--- config.mk ---
export PLATFORM = asap7
export DESIGN_NAME = ripple_count_sampler
export DESIGN_NICKNAME = d
export VERILOG_FILES = /design/src/rtl/ripple_count_sampler.sv
export SDC_FILE = /design/constraint.sdc
export NUM_CORES = 1
export LEC_CHECK = 0
export BUFFER_PORTS_ARGS = -buffer_cell BUFx2_ASAP7_75t_R
export CORE_MARGIN = 1
export CORE_UTILIZATION = 40
export CORNER = WC
export CTS_CLUSTER_DIAMETER = 20
export CTS_CLUSTER_SIZE = 16
export DETAILED_ROUTE_END_ITERATION = 12
export SLEW_MARGIN = 15
export SYNTH_ARGS = -nofsm -noshare
export SYNTH_HDL_FRONTEND = slang
export SYNTH_SLANG_ARGS = --single-unit
export TNS_END_PERCENT = 20
--- constraint.sdc ---
# times in ps, capacitances in fF
create_clock -name clk -period 491 [get_ports clk]
set_input_delay 73.65 -clock clk [delete_from_list [all_inputs] [get_ports clk]]
set_output_delay 73.65 -clock clk [all_outputs]
set_load 2 [all_outputs]
--- src/rtl/ripple_count_sampler.sv ---
// Samples a free-running ripple counter from another clock domain, accepts only settled values,
// and reports wrap-arounds and illegal steps between accepted values.
module ripple_count_sampler #(
    parameter int unsigned WIDTH         = 3,
    parameter int unsigned SYNC_STAGES   = 2,
    parameter int unsigned STABLE_CYCLES = 3,
    parameter int unsigned WRAPS_W       = 8
) (
    input  logic               clk,
    input  logic               rst,
    input  logic [WIDTH-1:0]   cnt_in,
    input  logic               clr,
    output logic [WIDTH-1:0]   count_out,
    output logic               update,
    output logic               wrap,
    output logic               skip_err,
    output logic [WRAPS_W-1:0] wrap_cnt
);

    localparam int unsigned    StabW   = $clog2(STABLE_CYCLES + 1);
    localparam logic [StabW-1:0] StabMax = StabW'(STABLE_CYCLES);
    localparam logic [WIDTH-1:0] CntMax  = '1;

    if (SYNC_STAGES < 2) begin : g_bad_sync
        $error("SYNC_STAGES must be at least 2");
    end
    if (STABLE_CYCLES < 1) begin : g_bad_stable
        $error("STABLE_CYCLES must be at least 1");
    end

    logic [WIDTH-1:0]   sync_q [SYNC_STAGES];
    logic [WIDTH-1:0]   sync_s;
    logic [WIDTH-1:0]   cand_q, cand_d;
    logic [StabW-1:0]   stab_q, stab_d;
    logic [WIDTH-1:0]   count_q, count_d;
    logic               update_q, update_d;
    logic               wrap_q, wrap_d;
    logic               skip_q, skip_d;
    logic [WRAPS_W-1:0] wcnt_q, wcnt_d;
    logic               accept;
    logic               step_ok;
    logic               wrap_evt;

    // Plain flop chain: nothing may look at cnt_in before the last stage.
    always_ff @(posedge clk) begin
        if (!rst) begin
            for (int unsigned i = 0; i < SYNC_STAGES; i++) begin
                sync_q[i] <= '0;
            end
        end else begin
            sync_q[0] <= cnt_in;
            for (int unsigned i = 1; i < SYNC_STAGES; i++) begin
                sync_q[i] <= sync_q[i-1];
            end
        end
    end

    assign sync_s = sync_q[SYNC_STAGES-1];

    always_comb begin
        cand_d = cand_q;
        stab_d = stab_q;
        if (sync_s != cand_q) begin
            cand_d = sync_s;
            stab_d = StabW'(1);
        end else if (stab_q < StabMax) begin
            stab_d = stab_q + 1'b1;
        end
    end

    // Steps and wraps are judged against the value being replaced.
    assign accept   = (stab_q == StabMax) && (cand_q != count_q);
    assign step_ok  = (cand_q == WIDTH'(count_q + 1'b1));
    assign wrap_evt = (count_q == CntMax) && (cand_q == '0);

    always_comb begin
        count_d  = accept ? cand_q : count_q;
        update_d = accept;
        wrap_d   = accept && wrap_evt;
        skip_d   = clr ? 1'b0 : skip_q;
        wcnt_d   = clr ? '0 : wcnt_q;
        if (accept && !step_ok) begin
            skip_d = 1'b1;
        end
        if (accept && wrap_evt && (wcnt_d != '1)) begin
            wcnt_d = wcnt_d + 1'b1;
        end
    end

    always_ff @(posedge clk) begin
        if (!rst) begin
            cand_q   <= '0;
            stab_q   <= '0;
            count_q  <= '0;
            update_q <= 1'b0;
            wrap_q   <= 1'b0;
            skip_q   <= 1'b0;
            wcnt_q   <= '0;
        end else begin
            cand_q   <= cand_d;
            stab_q   <= stab_d;
            count_q  <= count_d;
            update_q <= update_d;
            wrap_q   <= wrap_d;
            skip_q   <= skip_d;
            wcnt_q   <= wcnt_d;
        end
    end

    assign count_out = count_q;
    assign update    = update_q;
    assign wrap      = wrap_q;
    assign skip_err  = skip_q;
    assign wrap_cnt  = wcnt_q;

endmodule

--- asap7_excerpts/config.mk ---
# Excerpt of asap7/config.mk
# The design's config.mk overrides what is set with ?=.
export DONT_USE_CELLS          = *x1p*_ASAP7* *xp*_ASAP7*
export DONT_USE_CELLS          += SDF* ICG*
export IO_PLACER_H             ?= M4
export IO_PLACER_V             ?= M5
export PLACE_DENSITY ?= 0.60
export MIN_ROUTING_LAYER       ?= M2
export MIN_CLK_ROUTING_LAYER   ?= M4
export MAX_ROUTING_LAYER       ?= M7
--- asap7_excerpts/tech.lef ---
# Excerpt of asap7/lef/asap7_tech_1x_201209.lef
LAYER M2
  TYPE ROUTING ;
  DIRECTION HORIZONTAL ;
  WIDTH 0.018 ;
  PITCH 0.045 0.036 ;
END M2
LAYER M3
  TYPE ROUTING ;
  DIRECTION VERTICAL ;
  PITCH 0.036 ;
  WIDTH 0.018 ;
END M3
LAYER M4
  TYPE ROUTING ;
  DIRECTION HORIZONTAL ;
  PITCH 0.048 ;
  WIDTH 0.024 ;
END M4
LAYER M5
  TYPE ROUTING ;
  DIRECTION VERTICAL ;
  PITCH 0.048 ;
  WIDTH 0.024 ;
END M5
LAYER M6
  TYPE ROUTING ;
  DIRECTION HORIZONTAL ;
  PITCH 0.064 ;
  WIDTH 0.032 ;
END M6
LAYER M7
  TYPE ROUTING ;
  DIRECTION VERTICAL ;
  PITCH 0.064 ;
  WIDTH 0.032 ;
  TYPE ROUTING ;
  DIRECTION VERTICAL ;
END M7
# Excerpt of asap7/lef/asap7sc7p5t_28_R_1x_220121a.lef
SITE asap7sc7p5t
  CLASS CORE ;
  SIZE 0.054 BY 0.270 ;
END asap7sc7p5t
--- asap7_excerpts/setRC.tcl ---
# Excerpt of asap7/setRC.tcl
# kohm/um and fF/um, for estimates until the routed wires are extracted.
set_layer_rc -layer M2 -resistance 4.62311E-02 -capacitance 1.84542E-01
set_layer_rc -layer M3 -resistance 3.63251E-02 -capacitance 1.53955E-01
set_layer_rc -layer M4 -resistance 2.03083E-02 -capacitance 1.89434E-01
set_layer_rc -layer M5 -resistance 1.93005E-02 -capacitance 1.71593E-01
set_layer_rc -layer M6 -resistance 1.18619E-02 -capacitance 1.76146E-01
set_layer_rc -layer M7 -resistance 1.25311E-02 -capacitance 1.47030E-01
set_wire_rc -signal -resistance 3.23151E-02 -capacitance 1.73323E-01
set_wire_rc -clock -resistance 5.13971E-02 -capacitance 1.44549E-01
--- asap7_excerpts/cells.lib ---
/* An excerpt, not the whole library; the values are those that the flow read. It holds, for a
   selection of cell families, the type with the most total area after synthesis of the first run.
   It also covers part of the worst setup path after layout of the first run. Some of that path's
   arcs have their delay table, with only the index points near the path's slews and loads. The
   other tables are samples, cut to their first index points. Units and nominal conditions, the same
   in each file, are given once. Everything else is left out. */
/* asap7/lib/NLDM/asap7sc7p5t_AO_RVT_SS_nldm_211120.lib.gz */
library (asap7sc7p5t_AO_RVT_SS_nldm_211120) {
  delay_model : table_lookup;
  capacitive_load_unit (1,ff);
  leakage_power_unit : "1pW";
  time_unit : "1ps";
  voltage_unit : "1V";
  nom_temperature : 100;
  nom_voltage : 0.63;
  operating_conditions (PVT_0P63V_100C) {
    process : 1;
    temperature : 100;
    voltage : 0.63;
  }
  lu_table_template (delay_template_7x7_x1) {
    variable_1 : input_net_transition;
    variable_2 : total_output_net_capacitance;
  }
  cell (AOI21x1_ASAP7_75t_R) {
    area : 0.11664;
    pin (Y) {
      direction : output;
      function : "(!A1 * !B) + (!A2 * !B)";
      max_capacitance : 23.04;
      timing () {
        related_pin : "A2";
        timing_sense : negative_unate;
        timing_type : combinational;
        cell_rise (delay_template_7x7_x1) {
          index_1 ("10, 20, 40");
          index_2 ("0.36, 0.72");
          values ( \
            "13.9075, 16.2542", \
            "16.424, 18.8221", \
            "19.9613, 22.8421" \
          );
        }
      }
    }
    pin (A1) {
      direction : input;
      capacitance : 1.02945;
      rise_capacitance : 1.02081;
      fall_capacitance : 1.02945;
    }
    pin (A2) {
      direction : input;
      capacitance : 0.885352;
      rise_capacitance : 0.885352;
      fall_capacitance : 0.883103;
    }
    pin (B) {
      direction : input;
      capacitance : 1.06635;
      rise_capacitance : 1.06635;
      fall_capacitance : 1.06424;
    }
  }
}
/* asap7/lib/NLDM/asap7sc7p5t_INVBUF_RVT_SS_nldm_220122.lib.gz */
library (asap7sc7p5t_INVBUF_RVT_SS_nldm_211120) {
  lu_table_template (delay_template_7x7_x1) {
    variable_1 : input_net_transition;
    variable_2 : total_output_net_capacitance;
  }
  cell (INVx1_ASAP7_75t_R) {
    area : 0.04374;
    leakage_power () {
      value : 707.158;
    }
    pin (Y) {
      direction : output;
      function : "!A";
      max_capacitance : 46.08;
      timing () {
        related_pin : "A";
        timing_sense : negative_unate;
        timing_type : combinational;
        cell_fall (delay_template_7x7_x1) {
          index_1 ("80, 160");
          index_2 ("0.72, 1.44");
          values ( \
            "24.2246, 32.2549", \
            "32.7812, 43.8698" \
          );
        }
      }
    }
    pin (A) {
      direction : input;
      capacitance : 0.578766;
      rise_capacitance : 0.578766;
      fall_capacitance : 0.578112;
    }
  }
}
/* asap7/lib/NLDM/asap7sc7p5t_SEQ_RVT_SS_nldm_220123.lib */
library (asap7sc7p5t_SEQ_RVT_SS_nldm_220123) {
  lu_table_template (delay_template_7x7) {
    variable_1 : input_net_transition;
    variable_2 : total_output_net_capacitance;
  }
  power_lut_template (passive_power_template_7x1) {
    variable_1 : input_transition_time;
  }
  cell (DFFHQNx1_ASAP7_75t_R) {
    area : 0.2916;
    leakage_power () {
      value : 3148.24;
    }
    pin (QN) {
      direction : output;
      function : "IQN";
      max_capacitance : 46.08;
      timing () {
        related_pin : "CLK";
        timing_sense : non_unate;
        timing_type : rising_edge;
        cell_rise (delay_template_7x7) {
          index_1 ("40, 80");
          index_2 ("1.44, 2.88, 5.76");
          values ( \
            "88.81, 101.323, 122.435", \
            "99.1698, 111.686, 132.8" \
          );
        }
      }
    }
    pin (CLK) {
      direction : input;
      capacitance : 0.446638;
      rise_capacitance : 0.446567;
      fall_capacitance : 0.446638;
      internal_power () {
        when : "(!D * !QN)";
        fall_power (passive_power_template_7x1) {
          index_1 ("5, 10, 20");
          values ( \
            "0.451302, 0.449199, 0.445102" \
          );
        }
      }
    }
    pin (D) {
      direction : input;
      capacitance : 0.524726;
      rise_capacitance : 0.524726;
      fall_capacitance : 0.518657;
    }
    ff (IQN,IQNN) {
      clocked_on : "CLK";
      next_state : "!D";
    }
  }
}
/* asap7/lib/NLDM/asap7sc7p5t_SIMPLE_RVT_SS_nldm_211120.lib.gz */
library (asap7sc7p5t_SIMPLE_RVT_SS_nldm_211120) {
  lu_table_template (delay_template_7x7_x1) {
    variable_1 : input_net_transition;
    variable_2 : total_output_net_capacitance;
  }
  cell (NOR2x1_ASAP7_75t_R) {
    area : 0.08748;
    leakage_power () {
      value : 1352.53;
    }
    pin (Y) {
      direction : output;
      function : "(!A * !B)";
      max_capacitance : 46.08;
    }
    pin (A) {
      direction : input;
      capacitance : 0.940205;
      rise_capacitance : 0.913092;
      fall_capacitance : 0.940205;
    }
    pin (B) {
      direction : input;
      capacitance : 0.955654;
      rise_capacitance : 0.955654;
      fall_capacitance : 0.953931;
    }
  }
  cell (OR3x1_ASAP7_75t_R) {
    area : 0.08748;
    pin (Y) {
      direction : output;
      function : "(A) + (B) + (C)";
      max_capacitance : 46.08;
      timing () {
        related_pin : "A";
        timing_sense : positive_unate;
        timing_type : combinational;
        cell_fall (delay_template_7x7_x1) {
          index_1 ("40, 80");
          index_2 ("2.88, 5.76");
          values ( \
            "63.2867, 78.7947", \
            "73.3708, 89.0467" \
          );
        }
      }
    }
    pin (A) {
      direction : input;
      capacitance : 0.549179;
      rise_capacitance : 0.549179;
      fall_capacitance : 0.548439;
    }
    pin (B) {
      direction : input;
      capacitance : 0.510903;
      rise_capacitance : 0.504309;
      fall_capacitance : 0.510903;
    }
    pin (C) {
      direction : input;
      capacitance : 0.511424;
      rise_capacitance : 0.50249;
      fall_capacitance : 0.511424;
    }
  }
  cell (OR4x1_ASAP7_75t_R) {
    area : 0.10206;
    pin (Y) {
      direction : output;
      function : "(A) + (B) + (C) + (D)";
      max_capacitance : 46.08;
      timing () {
        related_pin : "C";
        timing_sense : positive_unate;
        timing_type : combinational;
        cell_fall (delay_template_7x7_x1) {
          index_1 ("10, 20, 40");
          index_2 ("1.44, 2.88, 5.76, 11.52");
          values ( \
            "63.1459, 73.2411, 89.9646, 119.531", \
            "65.0076, 75.1061, 91.827, 121.428", \
            "68.4598, 78.5703, 95.2756, 124.853" \
          );
        }
      }
      timing () {
        related_pin : "D";
        timing_sense : positive_unate;
        timing_type : combinational;
        cell_fall (delay_template_7x7_x1) {
          index_1 ("40, 80");
          index_2 ("0.72, 1.44");
          values ( \
            "62.8918, 69.2171", \
            "68.3739, 74.7798" \
          );
        }
      }
    }
    pin (A) {
      direction : input;
      capacitance : 0.553988;
      rise_capacitance : 0.553988;
      fall_capacitance : 0.55117;
    }
    pin (B) {
      direction : input;
      capacitance : 0.50988;
      rise_capacitance : 0.503481;
      fall_capacitance : 0.50988;
    }
    pin (C) {
      direction : input;
      capacitance : 0.505853;
      rise_capacitance : 0.497947;
      fall_capacitance : 0.505853;
    }
    pin (D) {
      direction : input;
      capacitance : 0.524946;
      rise_capacitance : 0.515291;
      fall_capacitance : 0.524946;
    }
  }
}
-- Cells and area after synthesis of the first run, for the excerpt's cell types
- instances and area (cell type ; count ; area of all instances (µm²)):
    DFFHQNx1 ; 25 ; 7.290
    NOR2x1 ; 13 ; 1.137
    INVx1 ; 21 ; 0.919
    OR4x1 ; 6 ; 0.612
    OR3x1 ; 5 ; 0.437
    AOI21x1 ; 2 ; 0.233
    types not in the excerpt (17) ; 50 ; 5.628
    all cells ; 122 ; 16.257

-- Slew, load and delay along the final worst setup path of the first run
Loads are pin plus wire capacitance. Wire resistance can move a delay away from a plain table lookup.
- kind: register to register
- launch clock arrival: 75.0 ps
- arc by arc (cell type ; pins ; transitions ; input wire delay (ps) ; input transition (ps) ; fanout ; load capacitance (fF) ; cell delay (ps)):
    DFFHQNx1 ; CLK -> QN ; rise -> rise ; 0.0 ; 70.2 ; 5 ; 4.34 ; 119.7
    INVx1 ; A -> Y ; rise -> fall ; 0.3 ; 80.8 ; 2 ; 1.17 ; 29.3
    OR4x1 ; C -> Y ; fall -> fall ; 0.1 ; 31.0 ; 8 ; 5.65 ; 92.4
    OR3x1 ; A -> Y ; fall -> fall ; 1.3 ; 74.1 ; 5 ; 3.92 ; 77.2
    OR4x1 ; D -> Y ; fall -> fall ; 0.3 ; 53.1 ; 1 ; 0.95 ; 66.7
    AOI21x1 ; A2 -> Y ; fall -> rise ; 0.0 ; 25.8 ; 1 ; 0.71 ; 19.9
- data arrival time: 482.4 ps
- data required time: 543.8 ps
- path slack: 61.4 ps

==> results of run 1 <==
flip-flops by register name, summed over array words and instances, names as in the netlist:
register   cells
wrap_cnt       8
sync_q         6
cand_q         3
count_out      3
stab_q         2
skip_err       1
update         1
wrap           1
critical path, delay by kind of cell, from the launching register on:
family | cells | cell delay [ps]
compound gates | 1 | 20
buf+inv | 1 | 29
simple gates | 3 | 236
flops | 1 | 120
synth_stat cells:
| master | number | area share [%] |
|---|---|---|
| AND5x1 | 2 | 1.4 |
| XNOR2x1 | 1 | 1.1 |
| AO31x2 | 1 | 1.4 |
| AND2x2 | 6 | 3.2 |
| NOR2x1 | 13 | 7.0 |
| AND3x1 | 4 | 2.2 |
| NAND2x1 | 6 | 3.2 |
| OAI22x1 | 2 | 1.8 |
| OR3x1 | 5 | 2.7 |
| XOR2x2 | 3 | 3.0 |
| AOI21x1 | 2 | 1.4 |
| OA211x2 | 3 | 2.2 |
| BUFx6f | 1 | 0.90 |
| BUFx2 | 7 | 3.1 |
| OR5x1 | 5 | 3.6 |
| DFFHQNx1 | 25 | 45 |
| AO32x1 | 1 | 0.72 |
| AO21x1 | 1 | 0.54 |
| OAI21x1 | 1 | 0.72 |
| OR4x1 | 6 | 3.8 |
| AND4x1 | 1 | 0.63 |
| INVx1 | 21 | 5.7 |
| XNOR2x2 | 5 | 4.9 |
power by group:
group          switching [mW]  internal, mW  leakage, nW
sequential            0.00133        0.0488         65.6
clock                  0.0147        0.0209         12.7
combinational         0.00321       0.00343          153
per-layer routing:
metal	global-route usage (%)	up-vias	share of wire, %
M1	-	427	-
M2	9.749	520	40
M3	8.621	44	47
M4	1.996	14	7.8
M5	2.097	0	5.2
M6	0	0	0
M7	0	-	0
cell families after synthesis:
logic type	count (synthesis)	share of synthesized area [%]
xor+xnor	9	8.969
buf+inv	29	9.686
flops	25	44.84
compound gates	11	8.789
simple gates	48	27.71
through the flow:
step,setup slack [ps],area [sq um],power (mW),hold WS (ps),cells
after detailed placement,62.97,18.33,0.05901,72.87,179
after floorplan,95.54,16.26,0.05807,71.70,122
final,61.37,18.98,0.09259,13.71,183
after global routing,41.45,18.98,0.09531,5.184,183
after CTS,57.58,18.98,0.09327,10.94,183
after global placement,67.55,18.33,0.05888,71.91,179
layout make-up:
type	count	area share [%]
multi-input cells	68	38.94
inverters	21	4.839
clock buffers	4	3.456
flip-flops and latches	25	38.40
repair buffers	19	7.296
well taps	46	7.066
final timing paths:
| path | endpoint | from | slack (ps) |
|---|---|---|---|
| min | sync_q[0][2]$_SDFF_PN0_ | cnt_in[2] | 14 |
| max reg2reg | wrap_cnt[7]$_SDFF_PN0_ | cand_q[0]$_SDFFE_PN0P_ | 61 |
| min reg2reg | sync_q[0][4]$_SDFF_PN0_ | sync_q[0][1]$_SDFF_PN0_ | 71 |
| max | wrap_cnt[7]$_SDFF_PN0_ | cand_q[0]$_SDFFE_PN0P_ | 61 |
==> results.json, run 1 <==
{
  "status": "completed",
  "drc": 0,
  "hold_violations": 0,
  "multi_input_area_sq_um": 7.392,
  "power.density_mw_per_mm2": 4877,
  "whs_path_depth": 2,
  "slowest_delay_ps": 120,
  "ys_types": 23,
  "grt_pass1_vias": 956,
  "period_needed_ps": 429.6,
  "die_h_um": 8.375,
  "synth_nets": 128,
  "hold_class": "input pin to flip-flop",
  "slowest_stage": "DFFHQNx1",
  "cts_buffer_depth": 2,
  "rows": 23,
  "cts_resized": 0,
  "synth_cells": 122,
  "m2_length_um": 91,
  "via_per_inst": 5.492,
  "clkTransAtPathRegs_ps": 70,
  "ys_ff_latch": 25,
  "wl_m3_um": 107,
  "period_share_pct": 87.50,
  "ys_warn_count": 1,
  "diodes": 0,
  "grt_usage_pct": 4.564,
  "cts.htree.levels": 1,
  "antenna_left": 0,
  "rr_worst_depth": 5,
  "critPathArrivalTime_ps": 482,
  "fmax_mhz": 2328,
  "syn_to_final_growth_pct": 16.77,
  "coreArea_sq_um": 39.23,
  "clock_latency_ps": 75,
  "cp-start-kind": "flip-flop",
  "path_class": "flip-flop to flip-flop",
  "regArea_sq_um": 7.290,
  "irDropWorstVdd_v": 0.001741,
  "power.leakage_nw": 231.8,
  "drive_gt1_share_pct": 29.93,
  "ctsHoldBuffers": 0,
  "gp_congestion": 0.4671,
  "port_buffers": 19,
  "end_kind": "flip-flop",
  "postCtsSetupRepairBufs": 0,
  "fin_skew_ps": 8.824,
  "fin_util_pct": 48.38,
  "ys_seq_area_share_pct": 44.84,
  "final_common_cell": "DFFHQNx1",
  "dp_hpwl_um": 180.4,
  "grt_remaining_overflow": 0,
  "m4_length_um": 18,
  "initial_core_util_pct": 41.43,
  "die_area_sq_um": 70.14,
  "num_vias": 1005,
  "synth_area_sq_um": 16.26,
  "setup_viol": 0,
  "setup-tns-final_ps": 0,
  "cts_root_buffer": "BUFx2",
  "cts_buffers": 3,
  "dr.pass1.iters": 2,
  "dr.first_iter.drc_count": 18,
  "wl_per_cell_um": 1.257,
  "grt_max_degree": 16,
  "grt_pass1_wl_um": 405,
  "wl_um": 230,
  "nNetsFinal": 144,
  "fillers": 200,
  "slew_viol_final": 0,
  "cts_tree": "built",
  "crit_fanout": 8,
  "tightest_slew_ps": 146.8,
  "final_cell_mix": "25 x DFFHQNx1, 22 x BUFx2, 21 x INVx1",
  "crit_path_cell_trace": "INVx1, OR4x1, OR3x1, OR4x1, AOI21x1",
  "drv_cap": 0,
  "crit_top_cell": "OR4x1",
  "cts_sinks": 25,
  "worstPathRequired_ps": 544,
  "ioPinCount": 20,
  "rsz0062_at_grt": "false",
  "dieWidth_um": 8.375,
  "syn_area_per_cell_sq_um": 0.1333,
  "max-slew-margin-rel_pct": 54.11
}
Note: power is estimated with default switching activity, not from simulation.
==> run 2: changes to the inputs <==
- GPL_TIMING_DRIVEN: not set -> 0
- clock period: 491 -> 390 ps (I/O delays scaled with it)
==> results.json, run 2 (same netlist as run 1, synthesis figures left out) <==
{
  "status": "finished with violations",
  "violations": "negative setup slack",
  "busiest_layer": "M2",
  "rr_worst_depth": 5,
  "wl_m3_um": 115,
  "critPathArrivalTime_ps": 464,
  "path_class": "flip-flop to flip-flop",
  "dieWidth_um": 8.375,
  "holdWs_ps": 7.759,
  "coreArea_sq_um": 39.23,
  "grt_pass1_vias": 1023,
  "rsz0062_at_grt": "true",
  "drv_cap": 0,
  "slew_viol_final": 0,
  "cts_buffer_depth": 2,
  "wl_um": 248,
  "cts_buffers": 3,
  "worstPathRequired_ps": 452,
  "clock_latency_ps": 76,
  "crit_fanout": 6,
  "setup_viol": 2,
  "drc": 0,
  "wl_per_cell_um": 1.240,
  "dp_hpwl_um": 188.1,
  "via_per_inst": 5.365,
  "final_cells": 200,
  "fillers": 209,
  "irDropWorstVdd_v": 0.001927,
  "ioPinCount": 20,
  "port_buffers": 18,
  "m2_length_um": 104,
  "dr.first_iter.drc_count": 10,
  "end_kind": "flip-flop",
  "m4_length_um": 18,
  "die_h_um": 8.375,
  "dp_slack_ps": -23.34,
  "drive_gt1_share_pct": 38.31,
  "fin_util_pct": 51.77,
  "period_needed_ps": 401.6,
  "hold_class": "input pin to flip-flop",
  "grt_usage_pct": 4.671,
  "num_vias": 1073,
  "grt_util_m3_pct": 8.854,
  "grtUsagem2_pct": 9.815,
  "power.density_mw_per_mm2": 5841,
  "cp-start-kind": "flip-flop",
  "antenna_left": 0,
  "finalPower_uw": 118.6,
  "die_area_sq_um": 70.14,
  "clkTransAtPathRegs_ps": 70,
  "grt_max_degree": 16,
  "whs_path_depth": 3,
  "final_cell_mix": "38 x BUFx2, 25 x DFFHQNx1, 21 x INVx1",
  "dr.pass1.iters": 2,
  "initial_core_util_pct": 41.43,
  "nNetsFinal": 161,
  "setup_ws_ps": -11.60,
  "multi_input_area_sq_um": 7.407,
  "r2r_slack_ps": -12,
  "fmax_mhz": 2490,
  "gp_congestion": 0.4658,
  "place_area_sq_um": 18.91,
  "diodes": 0,
  "placedCellCount": 186,
  "endpoint": "wrap_cnt[7]$_SDFF_PN0_",
  "largest_reg_flops": 8,
  "hold_violations": 0,
  "setup-tns-final_ps": -16.49,
  "cts_root_buffer": "BUFx2",
  "fin_skew_ps": 7.795,
  "finish.instance_area_sq_um": 20.31,
  "final_common_cell": "BUFx2",
  "syn_to_final_growth_pct": 24.93,
  "rows": 23,
  "grt_remaining_overflow": 0,
  "regArea_sq_um": 7.290,
  "grt_pass1_wl_um": 408,
  "cts_tree": "built",
  "cts.htree.levels": 1,
  "power.leakage_nw": 260.2,
  "period_share_pct": 103.0,
  "max-slew-margin-rel_pct": 54.32,
  "regToRegEndpoint": "wrap_cnt[7]$_SDFF_PN0_",
  "grt_use_m4_pct": 2.238,
  "tightest_slew_ps": 146.2,
  "critPathLaunch": "wrap_cnt[0]$_SDFF_PN0_",
  "cts_sinks": 25,
  "timing.rr.start": "wrap_cnt[0]$_SDFF_PN0_"
}
run 2: changes by cell type in the layout (fill, tap and decap cells not counted), sizes merged:
cell | before | now
BUF | 23 | 40
run 2: worst max-delay path: stages, from the launching register on:
cell and delay [ps]:
DFFHQNx1 117, OR5x1 84, AO31x2 39, OR3x1 61, OR4x1 66, AOI21x1 19
run 2: per-layer routing:
metal,vias up,share of wire [%]
M2,555,42
M5,0,4.0
M7,-,0
M4,15,7.3
M3,41,46
M1,462,-
M6,0,0
run 2: worst min-delay path by stage:
stage                         endpoint               startpoint  slack [ps]
2_1_floorplan  sync_q[0][0]$_SDFF_PN0_                cnt_in[0]          68
3_3_place_gp   sync_q[0][3]$_SDFF_PN0_  sync_q[0][0]$_SDFF_PN0_          72
3_5_place_dp   sync_q[0][4]$_SDFF_PN0_  sync_q[0][1]$_SDFF_PN0_          74
4_1_cts         wrap_cnt[0]$_SDFF_PN0_                      clr           6
5_1_grt         wrap_cnt[0]$_SDFF_PN0_                      clr           4
6_report        wrap_cnt[0]$_SDFF_PN0_                      clr           8
run 2: layout make-up:
class	instances	area share (%)
multi-input combinational	68	36.47
timing repair buffer	28	10.05
inverter	21	4.523
sequential	25	35.89
buffer	8	3.230
clock buffer	4	3.230
tap	46	6.604
run 2: power breakdown:
group	internal (mW)	leakage, nW	total (mW)	switching, mW
Clock	0.0264	12.7	0.0455	0.0191
Combinational	0.00539	182	0.0102	0.00460
Sequential	0.0614	65.6	0.0629	0.00145
Total	0.0932	260	0.119	0.0252
run 2: what timing repair did:
item / CTS / global route
gates cloned: 0 / 0
hold endpoints to repair: 3 / 0
setup buffers: 3 / 4
endpoints found under the setup margin: 5 / 5
pin swaps: 1 / 0
hold buffers: 3 / 0
resized for setup: 0 / 1
==> run 3: changes to the inputs <==
- PLACE_DENSITY: not set -> 0.66
- clock period: 390 -> 450 ps (I/O delays scaled with it)
==> results.json, run 3 (same netlist as run 1, synthesis figures left out) <==
{
  "path_buf_inv": 1,
  "busiest_layer": "M2",
  "ioPinCount": 20,
  "worstPathRequired_ps": 506,
  "nNetsFinal": 154,
  "period_needed_ps": 432.6,
  "initial_core_util_pct": 41.43,
  "placedCellCount": 186,
  "wl_um": 241,
  "cts_buffers": 3,
  "wl_m3_um": 116,
  "grt_pass1_wl_um": 401,
  "fmax_mhz": 2311,
  "rsz0062_at_grt": "false",
  "m4_length_um": 18,
  "hold_class": "input pin to flip-flop",
  "cts.htree.levels": 1,
  "drive_gt1_share_pct": 34.69,
  "crit_top_cell": "OR4x1",
  "wl_per_cell_um": 1.249,
  "cp_top_family": "simple AND/OR/NAND/NOR gates",
  "final_cells": 193,
  "grt_max_degree": 16,
  "postCtsSetupRepairBufs": 0,
  "syn_to_final_growth_pct": 21.70,
  "grt_util_m3_pct": 8.993,
  "period_share_pct": 96.14,
  "final_cell_mix": "31 x BUFx2, 25 x DFFHQNx1, 21 x INVx1",
  "slowest_delay_ps": 121,
  "dr.pass1.iters": 2,
  "grt_pass1_vias": 971,
  "clock_latency_ps": 77,
  "cts_root_buffer": "BUFx2",
  "max-slew-margin-rel_pct": 52.87,
  "slowest_stage": "DFFHQNx1",
  "cts_sinks": 25,
  "setup-tns-final_ps": 0,
  "slew_viol_final": 0,
  "final_common_cell": "BUFx2",
  "hold_violations": 0,
  "status": "completed",
  "die_area_sq_um": 70.14,
  "path_class": "flip-flop to flip-flop",
  "num_vias": 1064,
  "grtUsagem2_pct": 9.464,
  "largest_reg_flops": 8,
  "diodes": 0,
  "power.density_mw_per_mm2": 5186,
  "grt_use_m4_pct": 1.875,
  "fin_skew_ps": 8.659,
  "dr.first_iter.drc_count": 20,
  "fin_util_pct": 50.43,
  "tightest_slew_ps": 150.8,
  "crit_path_cell_trace": "INVx1, OR4x1, OR3x1, OR4x1, AOI21x1",
  "port_buffers": 18,
  "grt_remaining_overflow": 0,
  "cts_tree": "built",
  "end_kind": "flip-flop",
  "drv_cap": 0,
  "dieWidth_um": 8.375,
  "gp_congestion": 0.4779,
  "grt_usage_pct": 4.600,
  "rows": 23,
  "clkTransAtPathRegs_ps": 71,
  "fillers": 189,
  "power.leakage_nw": 249.5,
  "crit_fanout": 8,
  "cp-start-kind": "flip-flop",
  "die_h_um": 8.375,
  "irDropWorstVdd_v": 0.001607,
  "cts_buffer_depth": 2,
  "critPathArrivalTime_ps": 488,
  "coreArea_sq_um": 39.23,
  "via_per_inst": 5.513,
  "m2_length_um": 95,
  "dp_hpwl_um": 186.5,
  "drc": 0,
  "setup_viol": 0,
  "antenna_left": 0
}
-- run 3: where the power goes --
| part | total [mW] | internal, mW | switching (mW) |
|---|---|---|---|
| combinational | 0.00844 | 0.00454 | 0.00373 |
| sequential | 0.0547 | 0.0532 | 0.00145 |
| clock | 0.0394 | 0.0229 | 0.0166 |
| total | 0.103 | 0.0806 | 0.0217 |
-- run 3: stage by stage --
| step | area (sq um) | worst slack [ps] | hold WS, ps | power, mW |
|---|---|---|---|---|
| final | 19.79 | 17.38 | 17.88 | 0.1026 |
| after global routing | 19.79 | 3.023 | 13.17 | 0.1052 |
| after CTS | 19.57 | 17.06 | 2.857 | 0.1031 |
| after detailed placement | 18.91 | 32.69 | 72.28 | 0.06503 |
| after global placement | 18.91 | 40.51 | 71.91 | 0.06488 |
| after floorplan | 16.26 | 59.87 | 71.70 | 0.06335 |
-- run 3: what timing repair did --
item | 4_1_cts | 5_1_grt
endpoints found under the hold margin | 0 | 3
gates resized for setup | 0 | 0
hold buffers | 0 | 3
-- run 3: path summary, 6_finish.rpt --
kind                                              start                 endpoint  slack [ps]  cells after the start
worst max-delay path             cand_q[0]$_SDFFE_PN0P_   wrap_cnt[7]$_SDFF_PN0_          17                      5
worst min-delay path                                clr   wrap_cnt[3]$_SDFF_PN0_          18                      3
worst max register to register   cand_q[0]$_SDFFE_PN0P_   wrap_cnt[7]$_SDFF_PN0_          17                      5
worst min register to register  sync_q[0][1]$_SDFF_PN0_  sync_q[0][4]$_SDFF_PN0_          70                      1
-- run 3: area by class of cell --
class / count / area (sq um) / share of cell area, %
timing repair buffer: 21 / 1.531 / 7.738
sequential: 25 / 7.290 / 36.85
buffer: 8 / 0.6561 / 3.316
tap: 46 / 1.341 / 6.780
clock buffer: 4 / 0.6561 / 3.316
inverter: 21 / 0.9185 / 4.643
multi-input combinational: 68 / 7.392 / 37.36
-- run 3: per-layer routing --
layer	up-vias	part of all wire [%]
M1	447	-
M2	549	39
M3	51	48
M4	17	7.5
M5	0	4.1
M6	0	0
M7	-	0
-- run 3: worst min-delay path, cell delays in order --
cell	delay [ps]
BUFx6f	22
OAI22x1	13
AND3x1	23
